### config.mk
export PLATFORM = asap7
export DESIGN_NAME = alu_op_sequencer
export DESIGN_NICKNAME = d
export VERILOG_FILES = /design/src/rtl/alu_op_sequencer.sv
export SDC_FILE = /design/constraint.sdc
export NUM_CORES = 1
export LEC_CHECK = 0
export ABC_AREA = 1
export ABC_CLOCK_PERIOD_IN_PS = 480
export BUFFER_PORTS_ARGS = -buffer_cell BUFx2_ASAP7_75t_R
export CAP_MARGIN = 20
export CELL_PAD_IN_SITES_DETAIL_PLACEMENT = 0
export CELL_PAD_IN_SITES_GLOBAL_PLACEMENT = 1
export CORE_MARGIN = 1
export CORE_UTILIZATION = 37
export CORNER = WC
export CTS_CLUSTER_DIAMETER = 50
export DETAILED_ROUTE_END_ITERATION = 12
export PLACE_DENSITY_LB_ADDON = 0.1
export SLEW_MARGIN = 0
export SYNTH_ARGS = -nofsm -noshare
export SYNTH_HDL_FRONTEND = slang
export SYNTH_SLANG_ARGS = --single-unit
### constraint.sdc
# times in ps, capacitances in fF
create_clock -name Clock -period 480 [get_ports Clock]
set_input_delay 72 -clock Clock [delete_from_list [all_inputs] [get_ports Clock]]
set_output_delay 72 -clock Clock [all_outputs]
set_load 5 [all_outputs]
### src/rtl/alu_op_sequencer.sv
// Moore control-step sequencer: walks one register-to-register ALU request through
// Ra->Y, Rb+ALU->Z, Z->Rc (or Z->LO/HI for MUL/DIV) on the datapath control lines.
module alu_op_sequencer #(
  parameter int ENC_W   = 32,
  parameter int ZHI_BIT = 18,
  parameter int ZLO_BIT = 19
) (
  input  logic             Clock,
  input  logic             Clear,
  input  logic             start,
  input  logic [3:0]       opcode,
  input  logic [3:0]       ra,
  input  logic [3:0]       rb,
  input  logic [3:0]       rc,
  output logic             busy,
  output logic             done,
  output logic             err,
  output logic [ENC_W-1:0] enc_out,
  output logic [15:0]      reg_in,
  output logic             y_in,
  output logic             zhi_in,
  output logic             zlo_in,
  output logic             hi_in,
  output logic             lo_in,
  output logic [12:0]      alu_ctl
);

  typedef enum logic [2:0] {IDLE, TA, TB, TWLO, TWHI} state_t;

  state_t     state, state_n;
  logic       err_q, err_n;
  logic       accept;
  logic [3:0] op_q, ra_q, rb_q, rc_q;

  function automatic logic is_legal(input logic [3:0] op);
    return op <= 4'd12;
  endfunction

  function automatic logic is_unary(input logic [3:0] op);
    return (op == 4'd11) || (op == 4'd12);
  endfunction

  function automatic logic is_wide(input logic [3:0] op);
    return (op == 4'd9) || (op == 4'd10);
  endfunction

  // Opcode numbering and ALU op-line ordering differ, so this is a lookup, not a shift.
  function automatic logic [12:0] alu_onehot(input logic [3:0] op);
    logic [12:0] v;
    v = '0;
    case (op)
      4'd0:    v[6]  = 1'b1;
      4'd1:    v[8]  = 1'b1;
      4'd2:    v[2]  = 1'b1;
      4'd3:    v[1]  = 1'b1;
      4'd4:    v[3]  = 1'b1;
      4'd5:    v[4]  = 1'b1;
      4'd6:    v[5]  = 1'b1;
      4'd7:    v[9]  = 1'b1;
      4'd8:    v[10] = 1'b1;
      4'd9:    v[12] = 1'b1;
      4'd10:   v[11] = 1'b1;
      4'd11:   v[7]  = 1'b1;
      4'd12:   v[0]  = 1'b1;
      default: v = '0;
    endcase
    return v;
  endfunction

  always_ff @(posedge Clock or posedge Clear) begin
    if (Clear) begin
      state <= IDLE;
      err_q <= 1'b0;
    end else begin
      state <= state_n;
      err_q <= err_n;
    end
  end

  // Request fields are data only; they are qualified by state and need no reset.
  always_ff @(posedge Clock) begin
    if (accept) begin
      op_q <= opcode;
      ra_q <= ra;
      rb_q <= rb;
      rc_q <= rc;
    end
  end

  always_comb begin
    state_n = state;
    accept  = 1'b0;
    err_n   = 1'b0;
    case (state)
      IDLE: begin
        if (start) begin
          if (is_legal(opcode)) begin
            accept  = 1'b1;
            state_n = is_unary(opcode) ? TB : TA;
          end else begin
            err_n = 1'b1;
          end
        end
      end
      TA:      state_n = TB;
      TB:      state_n = TWLO;
      TWLO:    state_n = is_wide(op_q) ? TWHI : IDLE;
      TWHI:    state_n = IDLE;
      default: state_n = IDLE;
    endcase
  end

  always_comb begin
    busy    = 1'b0;
    done    = 1'b0;
    err     = err_q;
    enc_out = '0;
    reg_in  = '0;
    y_in    = 1'b0;
    zhi_in  = 1'b0;
    zlo_in  = 1'b0;
    hi_in   = 1'b0;
    lo_in   = 1'b0;
    alu_ctl = '0;
    case (state)
      TA: begin
        busy    = 1'b1;
        enc_out = ENC_W'(1) << ra_q;
        y_in    = 1'b1;
      end
      TB: begin
        busy    = 1'b1;
        enc_out = ENC_W'(1) << (is_unary(op_q) ? ra_q : rb_q);
        alu_ctl = alu_onehot(op_q);
        zlo_in  = 1'b1;
        zhi_in  = is_wide(op_q);
      end
      TWLO: begin
        busy             = 1'b1;
        enc_out[ZLO_BIT] = 1'b1;
        if (is_wide(op_q)) lo_in  = 1'b1;
        else               reg_in = 16'(1) << rc_q;
        done             = !is_wide(op_q);
      end
      TWHI: begin
        busy             = 1'b1;
        enc_out[ZHI_BIT] = 1'b1;
        hi_in            = 1'b1;
        done             = 1'b1;
      end
      default: ;
    endcase
  end

endmodule

# Word-level counts from Yosys, hierarchy flattened
# Cells that the tools add are included.
# totals
out_inout_bits	69
word_cells	78
in_bits	19
regBits	20
# classes
muxes	40
order_cmp	1
n_reduce_logical	8
n_shift	3
eq_ne	20
# op_table
cell	count
$shl 1x4->32 const A	2
$pmux 18 s2	1
$mux 16	2
$eq 4x4->1 const B	7
$mux 1	26
$pmux 12 s2	1
$eq 4x3->1 const B	4
$shl 1x4->16 const A	1
$mux 13	1
$pmux 3 s4	1
$mux 3	3
$eq 4x2->1 const B	2
$eq 3x2->1 const B	2
$pmux 1 s3	2
$eq 4x1->1 const B	1
$le 4x4->1 const B	1
$logic_not 4->1	1
$mux 4	1
$ne 2x2->1 const B	2
$reduce_or 4->1	1
$eq 3x1->1 const B	1
$eq 3x3->1 const B	1
$logic_not 3->1	1
$logic_or 1x1->1	3
other kinds (4)	4

# Logic depth before layout (Yosys ltp)
# Gate-level depths: netlist of the first run.
# depth
depth_word	6
ltp_mapped	8
mapped_depth_nobuf	7

# Worst setup path before layout of the first run
# Ideal clock, no wire load.
# synth_timing
path_kind	register to output
startpoint	register op_q[2]
endpoint	output enc_out[0]
required_time_ps	408.0
t_arrival_ps	390.2
path_stages_with_launch	7
slack_ps	17.8
n_path_buf	0
cell_sequence	DFFHQNx1 -> INVx2 -> NOR2x2 -> NAND2x2 -> AND3x4 -> OAI21x1 -> OAI21x1
# synth_via
elab_chain_cells	5
word_cells_on_any_way	6
cone_classes	eq/ne: 2; shift: 1; mux: 2; reduce/logical: 1
# synth_rtl
item	line_no	source
start, declared	33	logic [3:0] op_q, ra_q, rb_q, rc_q;
start signal, assigned	83	op_q <= opcode;
$eq 4x4->1	40	return (op == 4'd11) || (op == 4'd12);
$logic_or 1x1->1 *	40	
$mux 4 *	133	enc_out = ENC_W'(1) << (is_unary(op_q) ? ra_q : rb_q);
$shl 1x4->32 *	133	
$pmux 18 s2 *	125	case (state)
end, declared	18	output logic [ENC_W-1:0] enc_out,
# Every way passes the cells marked *; elsewhere a longest branch is shown, timed or not.

# Worst setup path after layout of the first run
# layout_timing
startpoint	register op_q[2]
endpoint	output enc_out[8]
# The elaborated chain is that of the path after synthesis.

==> impl_metrics.tcl, run 1 <==
set metrics [dict create \
    worst_pin_slew_ps 148 \
    nets 375 \
    leakagePower_nw 557 \
    r2r_start "state[0]" \
    antennaDiodeCount 0 \
    holdPathStages 2 \
    io_pins 88 \
    gr-usage-all-layers_pct 6.89 \
    hold_viol 0 \
    yosys.area_share.simple_pct 46.8 \
    status "finished with violations" \
    drtPass1Iterations 2 \
    endpoint_kind "primary output" \
    violations "negative setup slack" \
    required_ps 408 \
    dp.final_hpwl_um 520 \
    post_synth_num_cell_types 30 \
    cp_data_arrival_time_ps 475 \
    place_ws_ps -23.8 \
    rsz0062_at_grt "true" \
    ant_nets 0 \
    syn_area_per_cell_um2 0.113 \
    cts.htree.levels 1 \
    synth_comb_area_leader "simple AND/OR/NAND/NOR gates" \
    synth_cells 246 \
    regArea_um2 6.24 \
    die_h_um 10.7 \
    fp.dieW_um 10.7 \
    post-route-period-util_pct 114 \
    placed_cell_area_um2 34.4 \
    p_int_uw 200 \
    final_layout_size_suffix_gt1_share_pct 46.2 \
    drt_iter0_markers 19 \
    min_to "err" \
    fmax_ghz 1.83 \
    hp-start "start" \
    gp_congestion 0.552 \
    startpoint_type "flip-flop" \
    cp_slowest_cell "DFFHQNx2" \
    r2r_cells 7 \
    cts_tree "built" \
    hold_path_class "input pin to flip-flop" \
    cts_buffer_depth 2 \
    timing.final.ws_setup_ps -66.6 \
    portBuffers 73 \
    wl_m3_um 293 \
    cap_violations 0 \
    syn_to_final_growth_pct 39.7 \
    synth_fa_ha_area_share_pct 0 \
    finalSetupViolations 35 \
    via_per_inst 5.91 \
    drc 0 \
    multi_input_area_um2 18.5 \
    clkPwrFrac_pct 4.8 \
    p_per_area_mw_per_mm2 10700 \
    power.switching_uw 216 \
    fillCellCount 438 \
    cp_cell_sequence "BUFx6f, NAND2x2, NOR2x2, BUFx6f, OAI21x1, NAND2x2, NAND3x1, OAI21x1, BUFx3" \
    placementRows 31 \
    grt_max_degree 33 \
    ys_warn_count 1 \
    grt_pass1_wl_um 1050 \
    design_area_um2 38.8 \
    cts_buffers 3 \
    seq_area_frac_synth_pct 22.2 \
    ys_ff_latch 20 \
    crit_type "flip-flop to primary output" \
    initial_core_util_pct 38.4 \
    synth_compound_area_share_pct 17.5 \
    cts.reportedPaths.clkPinSlew_ps 55 \
    max-slew-margin-rel_pct 53.6 \
    drv_slew 0 \
    grt.overflow.total 0 \
    finalSetupTns_ps -1877 \
    wl_per_cell_um 1.57 \
    p_total_uw 417 \
    worst-path-max-fanout 5 \
    clock_latency_ps 70 \
    r2r_end "rc_q[1]" \
    critPathMaxStageDelay_ps 125 \
    synthXorXnorAreaFrac_pct 0 \
    cts.sinks 20 \
    grt_pass1_vias 2371 \
    fin_crit_ps 547 \
    wl_m2_um 270 \
    dieArea_um2 114 \
    m4_length_um 58 \
    seqPwrFrac_pct 23.4 \
    irDropWorstVdd_mv 2.43 \
    rrSetupSlack_ps 61 \
    skew_ps 6.65 \
    clockRootBuffer "BUFx2" \
    core_area_um2 72.3 \
    vias 2463 \
    routed_wl_um 655 \
    syn_area_um2 27.8 \
    power_frac_comb_pct 71.7 \
    swShare_pct 51.8 \
]
[metal layers]
layer | global-route usage, % | share of wire (%) | up-vias
M2 | 15.6 | 41 | 1276
M6 | 0 | 0 | 0
M7 | 0 | 0 | -
M3 | 13.0 | 45 | 114
M4 | 2.92 | 8.9 | 45
M1 | - | - | 1028
M5 | 2.14 | 4.9 | 0
[how the worst max path moves through the flow]
stage,start,end,slack [ps],cells after the start
5_1_grt,op_q[2],enc_out[15],-84,9
3_5_place_dp,op_q[3],enc_out[5],-24,7
3_3_place_gp,op_q[3],enc_out[6],-20,7
4_1_cts,op_q[2],enc_out[11],-68,9
6_report,op_q[2],enc_out[8],-67,9
2_1_floorplan,op_q[2],enc_out[0],18,6
[layout make-up]
class	instances	share of cell area, %
clock buffers	4	0.863
tie cells	18	2.03
repair buffers	118	25.5
well taps	62	4.65
multi-input cells	168	47.6
flip-flops and latches	20	16.1
inverters	27	3.30
[power groups by stage]
| stage | clock, mW | combinational, mW | sequential (mW) |
|---|---|---|---|
| after floorplan | 0 | 0.231 | 0.0873 |
| after global placement | 0 | 0.254 | 0.0998 |
| after detailed placement | 0 | 0.255 | 0.100 |
| after CTS | 0.0205 | 0.286 | 0.0981 |
| after global routing | 0.0216 | 0.312 | 0.100 |
| final | 0.0200 | 0.299 | 0.0977 |
[Yosys cell counts, drive strengths merged]
cell       count  area [µm²]
INV           27        1.25
AND3          15        1.46
AO21          18        1.59
OR3            1      0.0875
TIELO          1      0.0437
DFFHQN        16        4.67
AOI21          2       0.233
TIEHI          1      0.0437
AND4          18        1.84
BUF           29        2.42
NAND3         14        2.25
OA21           2       0.204
NOR2          30        2.97
AOI22          1       0.146
NAND2         17        1.72
OR4           18        1.84
OAI21         23        2.68
DFFASRHQN      4        1.52
AND2           9       0.846
[critical path: cells and delay by family (launching register included)]
| family | cells | cell delay (ps) |
|---|---|---|
| buffers and inverters | 3 | 113 |
| AND/OR/NAND/NOR | 4 | 121 |
| flip-flops | 1 | 125 |
| AO/OA/AOI/OAI | 2 | 44 |
[flip-flops by register name, indices dropped and copies added, names as in the netlist]
| signal | count |
|---|---|
| op_q | 4 |
| ra_q | 4 |
| rb_q | 4 |
| rc_q | 4 |
| state | 3 |
| err | 1 |
[metrics by stage]
stage                     instances  util, %  hold slack (ps)
after CTS                       406     52.0             19.0
after global routing            417     53.7             19.1
after floorplan                 262        -             56.6
after detailed placement        384     47.6             86.4
final                           417     53.7             20.8
after global placement          384     47.6             85.8
[placed cells by master, fill, tap and decap left out, types with 2 or more instances in the layout]
master and instances:
DFFHQNx2 4, AND3x1 10, INVx2 5, AND2x2 8
OR4x1 18, AOI21x1 2, TIEHIx1 4, DFFHQNx1 12
AO21x1 17, DFFASRHQNx1 4, OAI21x1 23, AND4x1 18
BUFx2 68, NAND3x1 14, NAND2x1 8, NOR2x1 24
BUFx3 44, NAND2x2 9, OA21x2 2, INVx1 21
TIELOx1 14, BUFx6f 9, NOR2x2 6, AND3x4 4
[timing repair]
item,in CTS,in global routing
endpoints found under the hold margin,4,0
pin swaps,21,12
setup buffers,17,11
hold buffers,1,0
endpoints found under the setup margin,49,46
resized for setup,41,21
[cell families after synthesis]
logic type,count (synthesis)
AO/OA/AOI/OAI,46
flip-flops,20
AND/OR/NAND/NOR,122
other,2
buffers and inverters,56
(Power assumes the default switching activity.)
==> run 2, diff against run 1 <==
Settings changed: REMOVE_ABC_BUFFERS from default to 1.
==> impl_metrics.tcl, run 2 (synthesized netlist as in run 1, its figures left out) <==
set metrics [dict create \
    status "finished with violations" \
    violations "negative setup slack" \
    cp_data_arrival_time_ps 464 \
    swShare_pct 51.7 \
    startpoint_type "flip-flop" \
    power_frac_comb_pct 72.4 \
    io_pins 88 \
    cts.htree.levels 1 \
    wl_per_cell_um 1.59 \
    fin_crit_ps 536 \
    dp.final_hpwl_um 506 \
    dieArea_um2 114 \
    power.switching_uw 217 \
    die_h_um 10.7 \
    max-slew-margin-rel_pct 64.0 \
    p_int_uw 202 \
    r2r_cells 7 \
    portBuffers 73 \
    clockRootBuffer "BUFx2" \
    final_common_cell "BUFx3" \
    crit_start "op_q[1]" \
    grt_max_degree 33 \
    routed_wl_um 646 \
    leakagePower_nw 561 \
    r2r_start "state[0]" \
    regArea_um2 6.18 \
    endpoint_kind "primary output" \
    ant_nets 0 \
    worst-path-max-fanout 8 \
    core_area_um2 72.3 \
    post-route-period-util_pct 112 \
    antennaDiodeCount 0 \
    initial_core_util_pct 38.4 \
    rsz0062_at_grt "true" \
    grt_pass1_wl_um 992 \
    drv_slew 0 \
    placementRows 31 \
    p_per_area_mw_per_mm2 10900 \
    required_ps 408 \
    drc 0 \
    skew_ps 7.13 \
    hp-start "start" \
    finalSetupViolations 40 \
    gp_congestion 0.529 \
    crit_type "flip-flop to primary output" \
    wl_m2_um 254 \
    cap_violations 0 \
    fp.dieW_um 10.7 \
    cts_tree "built" \
    fmax_ghz 1.86 \
    cts.sinks 20 \
    holdPathStages 2 \
    cts_buffer_depth 2 \
    dp.cells 382 \
    hold_path_class "input pin to flip-flop" \
    clkPwrFrac_pct 5.5 \
    nets 364 \
    hold_ws_ps 18.7 \
    irDropWorstVdd_mv 2.26 \
    cts.reportedPaths.clkPinSlew_ps 55 \
    fillCellCount 448 \
    stdcell_count 406 \
    timing.final.ws_setup_ps -56.3 \
    final_cell_mix "BUFx3, BUFx2, NOR2x1, OAI21x1, INVx1" \
    final_layout_size_suffix_gt1_share_pct 44.2 \
    clock_latency_ps 71 \
    worst_pin_slew_ps 115 \
    seqPwrFrac_pct 22.1 \
    hold_viol 0 \
    grt.overflow.total 0 \
    m4_length_um 78 \
    finalSetupTns_ps -1559 \
    syn_to_final_growth_pct 39.1 \
    drt_iter0_markers 47 \
    grt_pass1_vias 2217 \
    gr-usage-all-layers_pct 6.68 \
    drtPass1Iterations 3 \
    vias 2398 \
    via_per_inst 5.91 \
    multi_input_area_um2 18.8 \
    wl_m3_um 283 \
    cts_buffers 3 \
]
-- run 2: cell count changes in the layout (fill, tap and decap cells not counted), moves of 2 or more --
cell | previous run | this run
BUFx6f | 9 | 11
BUFx2 | 68 | 48
BUFx3 | 44 | 50
AND2x4 | 1 | 3
AND2x2 | 8 | 6
DFFHQNx1 | 12 | 16
DFFHQNx2 | 4 | 0
-- run 2: area by class of cell --
cell class,instances,share of cell area [%]
Multi-Input combinational cell,168,48.7
Timing Repair Buffer,107,24.2
Sequential cell,20,16.0
Tap cell,62,4.68
Inverter,27,3.32
Tie cell,18,2.04
Clock buffer,4,1.02
-- run 2: power groups by stage --
stage / combinational (mW) / sequential (mW) / clock, mW
after floorplan: 0.195 / 0.104 / 0
after global placement: 0.252 / 0.0996 / 0
after detailed placement: 0.252 / 0.0995 / 0
after CTS: 0.289 / 0.0926 / 0.0235
after global routing: 0.317 / 0.0942 / 0.0246
final: 0.304 / 0.0926 / 0.0231
-- run 2: worst max-delay path: stages (launching register included) --
cell and delay, ps:
DFFHQNx1 97, BUFx6f 38, NOR2x2 25, INVx3 18, NOR2x2 35, OA21x2 52, NOR2x2 20, NAND2x2 43
OAI21x1 24, BUFx3 39
-- run 2: path summary, 6_finish.rpt --
check	to	slack (ps)
hold / removal	err	19
min in group asynchronous	state[2]	22
max in group asynchronous	err	431
setup reg to reg	rb_q[1]	90
hold reg to reg	rb_q[3]	112
setup / recovery	enc_out[13]	-56
-- run 2: timing repair --
item / CTS / global route
hold buffers: 1 / 0
pin swaps: 19 / 22
hold endpoints to repair: 4 / 0
endpoints found under the setup margin: 49 / 47
gates resized for setup: 53 / 32
setup buffers: 11 / 9
-- run 2: routing by layer --
metal,global-route usage (%),share of wire (%),vias up
M7,0,0,-
M6,0,0,0
M5,1.76,4.6,0
M4,4.08,12,43
M3,12.1,44,145
M2,14.9,39,1204
M1,-,-,1006
-- run 2: per-stage QoR --
step                      setup WS [ps]  util, %  power (mW)  instance area (µm²)
after global placement            -15.3     47.4       0.351                 34.3
after CTS                         -61.6     51.3       0.405                 37.1
after global routing              -75.4     53.5       0.436                 38.7
after floorplan                   -19.8        -       0.300                 26.1
final                             -56.3     53.5       0.420                 38.7
after detailed placement          -17.4     47.4       0.352                 34.3
==> run 3, diff against run 2 <==
Settings changed: GPL_TIMING_DRIVEN from default to 0, PLACE_DENSITY from default to 0.84, PLACE_DENSITY_LB_ADDON 0.1 to default.
==> impl_metrics.tcl, run 3 (synthesized netlist as in run 1, its figures left out) <==
set metrics [dict create \
    portBuffers 73 \
    grt.overflow.total 0 \
    required_ps 408 \
    p_int_uw 181 \
    post-route-period-util_pct 114 \
    p_per_area_mw_per_mm2 10700 \
    antennaDiodeCount 0 \
    cp_data_arrival_time_ps 476 \
    worst-path-max-fanout 8 \
    endpoint_kind "primary output" \
    multi_input_area_um2 18.4 \
    cp_cell_sequence "AND2x4, NAND2x2, AND3x4, NOR2x2, NAND2x2, OAI21x1, BUFx3" \
    gp_congestion 0.521 \
    nets 354 \
    cts.htree.levels 1 \
    dp.cells 371 \
    final_common_cell "BUFx2" \
    wl_per_cell_um 1.55 \
    final_layout_size_suffix_gt1_share_pct 43.8 \
    dp.final_hpwl_um 495 \
    grt_pass1_vias 2200 \
    fmax_ghz 1.82 \
    rsz0062_at_grt "true" \
    vias 2348 \
    via_per_inst 5.94 \
    placed_cell_area_um2 33.7 \
    seqPwrFrac_pct 27.3 \
    regArea_um2 6.25 \
    drv_slew 0 \
    path_buf_inv 1 \
    drc 0 \
    cts.reportedPaths.clkPinSlew_ps 54 \
    clock_latency_ps 69 \
    stdcell_count 395 \
    irDropWorstVdd_mv 1.96 \
    io_pins 88 \
    drt_iter0_markers 45 \
    fillCellCount 424 \
    gr-usage-all-layers_pct 6.43 \
    swShare_pct 53.4 \
    ant_nets 0 \
    max-slew-margin-rel_pct 54.9 \
    violations "negative setup slack" \
    timing.final.ws_setup_ps -68.3 \
    clockRootBuffer "BUFx2" \
    place_ws_ps -39.6 \
    startpoint_type "flip-flop" \
    core_area_um2 72.3 \
    worst_pin_slew_ps 144 \
    grt_pass1_wl_um 961 \
    hold_viol 0 \
    placementRows 31 \
    cts_buffer_depth 2 \
    clkPwrFrac_pct 4.3 \
    status "finished with violations" \
    crit_family "simple AND/OR/NAND/NOR gates" \
    design_area_um2 36.5 \
    cap_violations 0 \
    cpMostUsedCell "NAND2x2" \
    power_frac_comb_pct 68.5 \
    cts.sinks 20 \
    power.switching_uw 208 \
    grt_max_degree 12 \
    skew_ps 7.07 \
    cp_slowest_cell "DFFHQNx2" \
    fin_util_pct 50.5 \
    critPathMaxStageDelay_ps 131 \
    final_cell_mix "BUFx2, NOR2x1, OAI21x1, BUFx3, INVx1" \
    crit_type "flip-flop to primary output" \
    routed_wl_um 611 \
    die_h_um 10.7 \
    fp.dieW_um 10.7 \
    drtPass1Iterations 2 \
    leakagePower_nw 494 \
    syn_to_final_growth_pct 31.3 \
    fin_crit_ps 548 \
    dieArea_um2 114 \
    finalSetupViolations 32 \
    initial_core_util_pct 38.4 \
    hold_path_class "input pin to flip-flop" \
    finalSetupTns_ps -2008 \
    cts_tree "built" \
    cts_buffers 3 \
]
==> run 3: cell count changes in the layout (fill, tap and decap cells not counted), moves of 2 or more <==
cell      change
BUFx6f        -6
AND2x2        +2
AND2x4        -2
DFFHQNx1      -5
BUFx2        +24
DFFHQNx2      +5
AND3x4        -3
AND3x2        +3
BUFx3        -27
==> run 3: worst reg2reg max path: cells and delay by family, from the launching register on <==
family	cells	stage delay [ps]
AND/OR/NAND/NOR	4	165
buffers and inverters	3	131
flip-flops	1	109
AO/OA/AOI/OAI	1	25
==> run 3: through the flow <==
stage	hold slack (ps)	total power [mW]
finish	20.7	0.389
global route	18.9	0.407
CTS	1.84	0.379
detailed placement	87.7	0.341
global placement	86.4	0.336
floorplan	56.6	0.300
==> run 3: power groups by stage <==
stage	logic [mW]	clock network (mW)	registers, mW
global placement	0.227	0	0.109
floorplan	0.195	0	0.104
finish	0.267	0.0166	0.106
detailed placement	0.232	0	0.109
CTS	0.256	0.0168	0.106
global route	0.280	0.0179	0.109
==> run 3: worst paths after layout <==
path	end	cells past startpoint	slack, ps	startpoint
max	enc_out[9]	7	-68	op_q[1]
min	err	2	21	start
max reg2reg	rb_q[2]	8	36	state[1]
min reg2reg	rb_q[3]	2	108	rb_q[3]
max in group asynchronous	state[1]	3	425	Clear
min in group asynchronous	err	3	28	Clear
==> run 3: cell type report <==
class	count	area share, %
clock buffer	3	0.599
timing repair buffer	97	21.3
sequential	20	17.1
tie	18	2.16
inverter	27	3.56
tap	62	4.95
multi-input combinational	168	50.3
==> run 3: what timing repair did <==
item	4_1_cts	5_1_grt
endpoints found under the setup margin	49	42
hold buffers	0	1
pin swaps	6	13
hold endpoints to repair	0	2
setup buffers	11	9
resized for setup	29	12
==> run 3: layer usage <==
layer	wire (µm)	global-route usage (%)	vias up
M7	0	0	-
M6	0	0	0
M5	32	2.29	0
M4	71	3.53	44
M3	279	12.0	139
M2	227	13.7	1180
M1	-	-	985
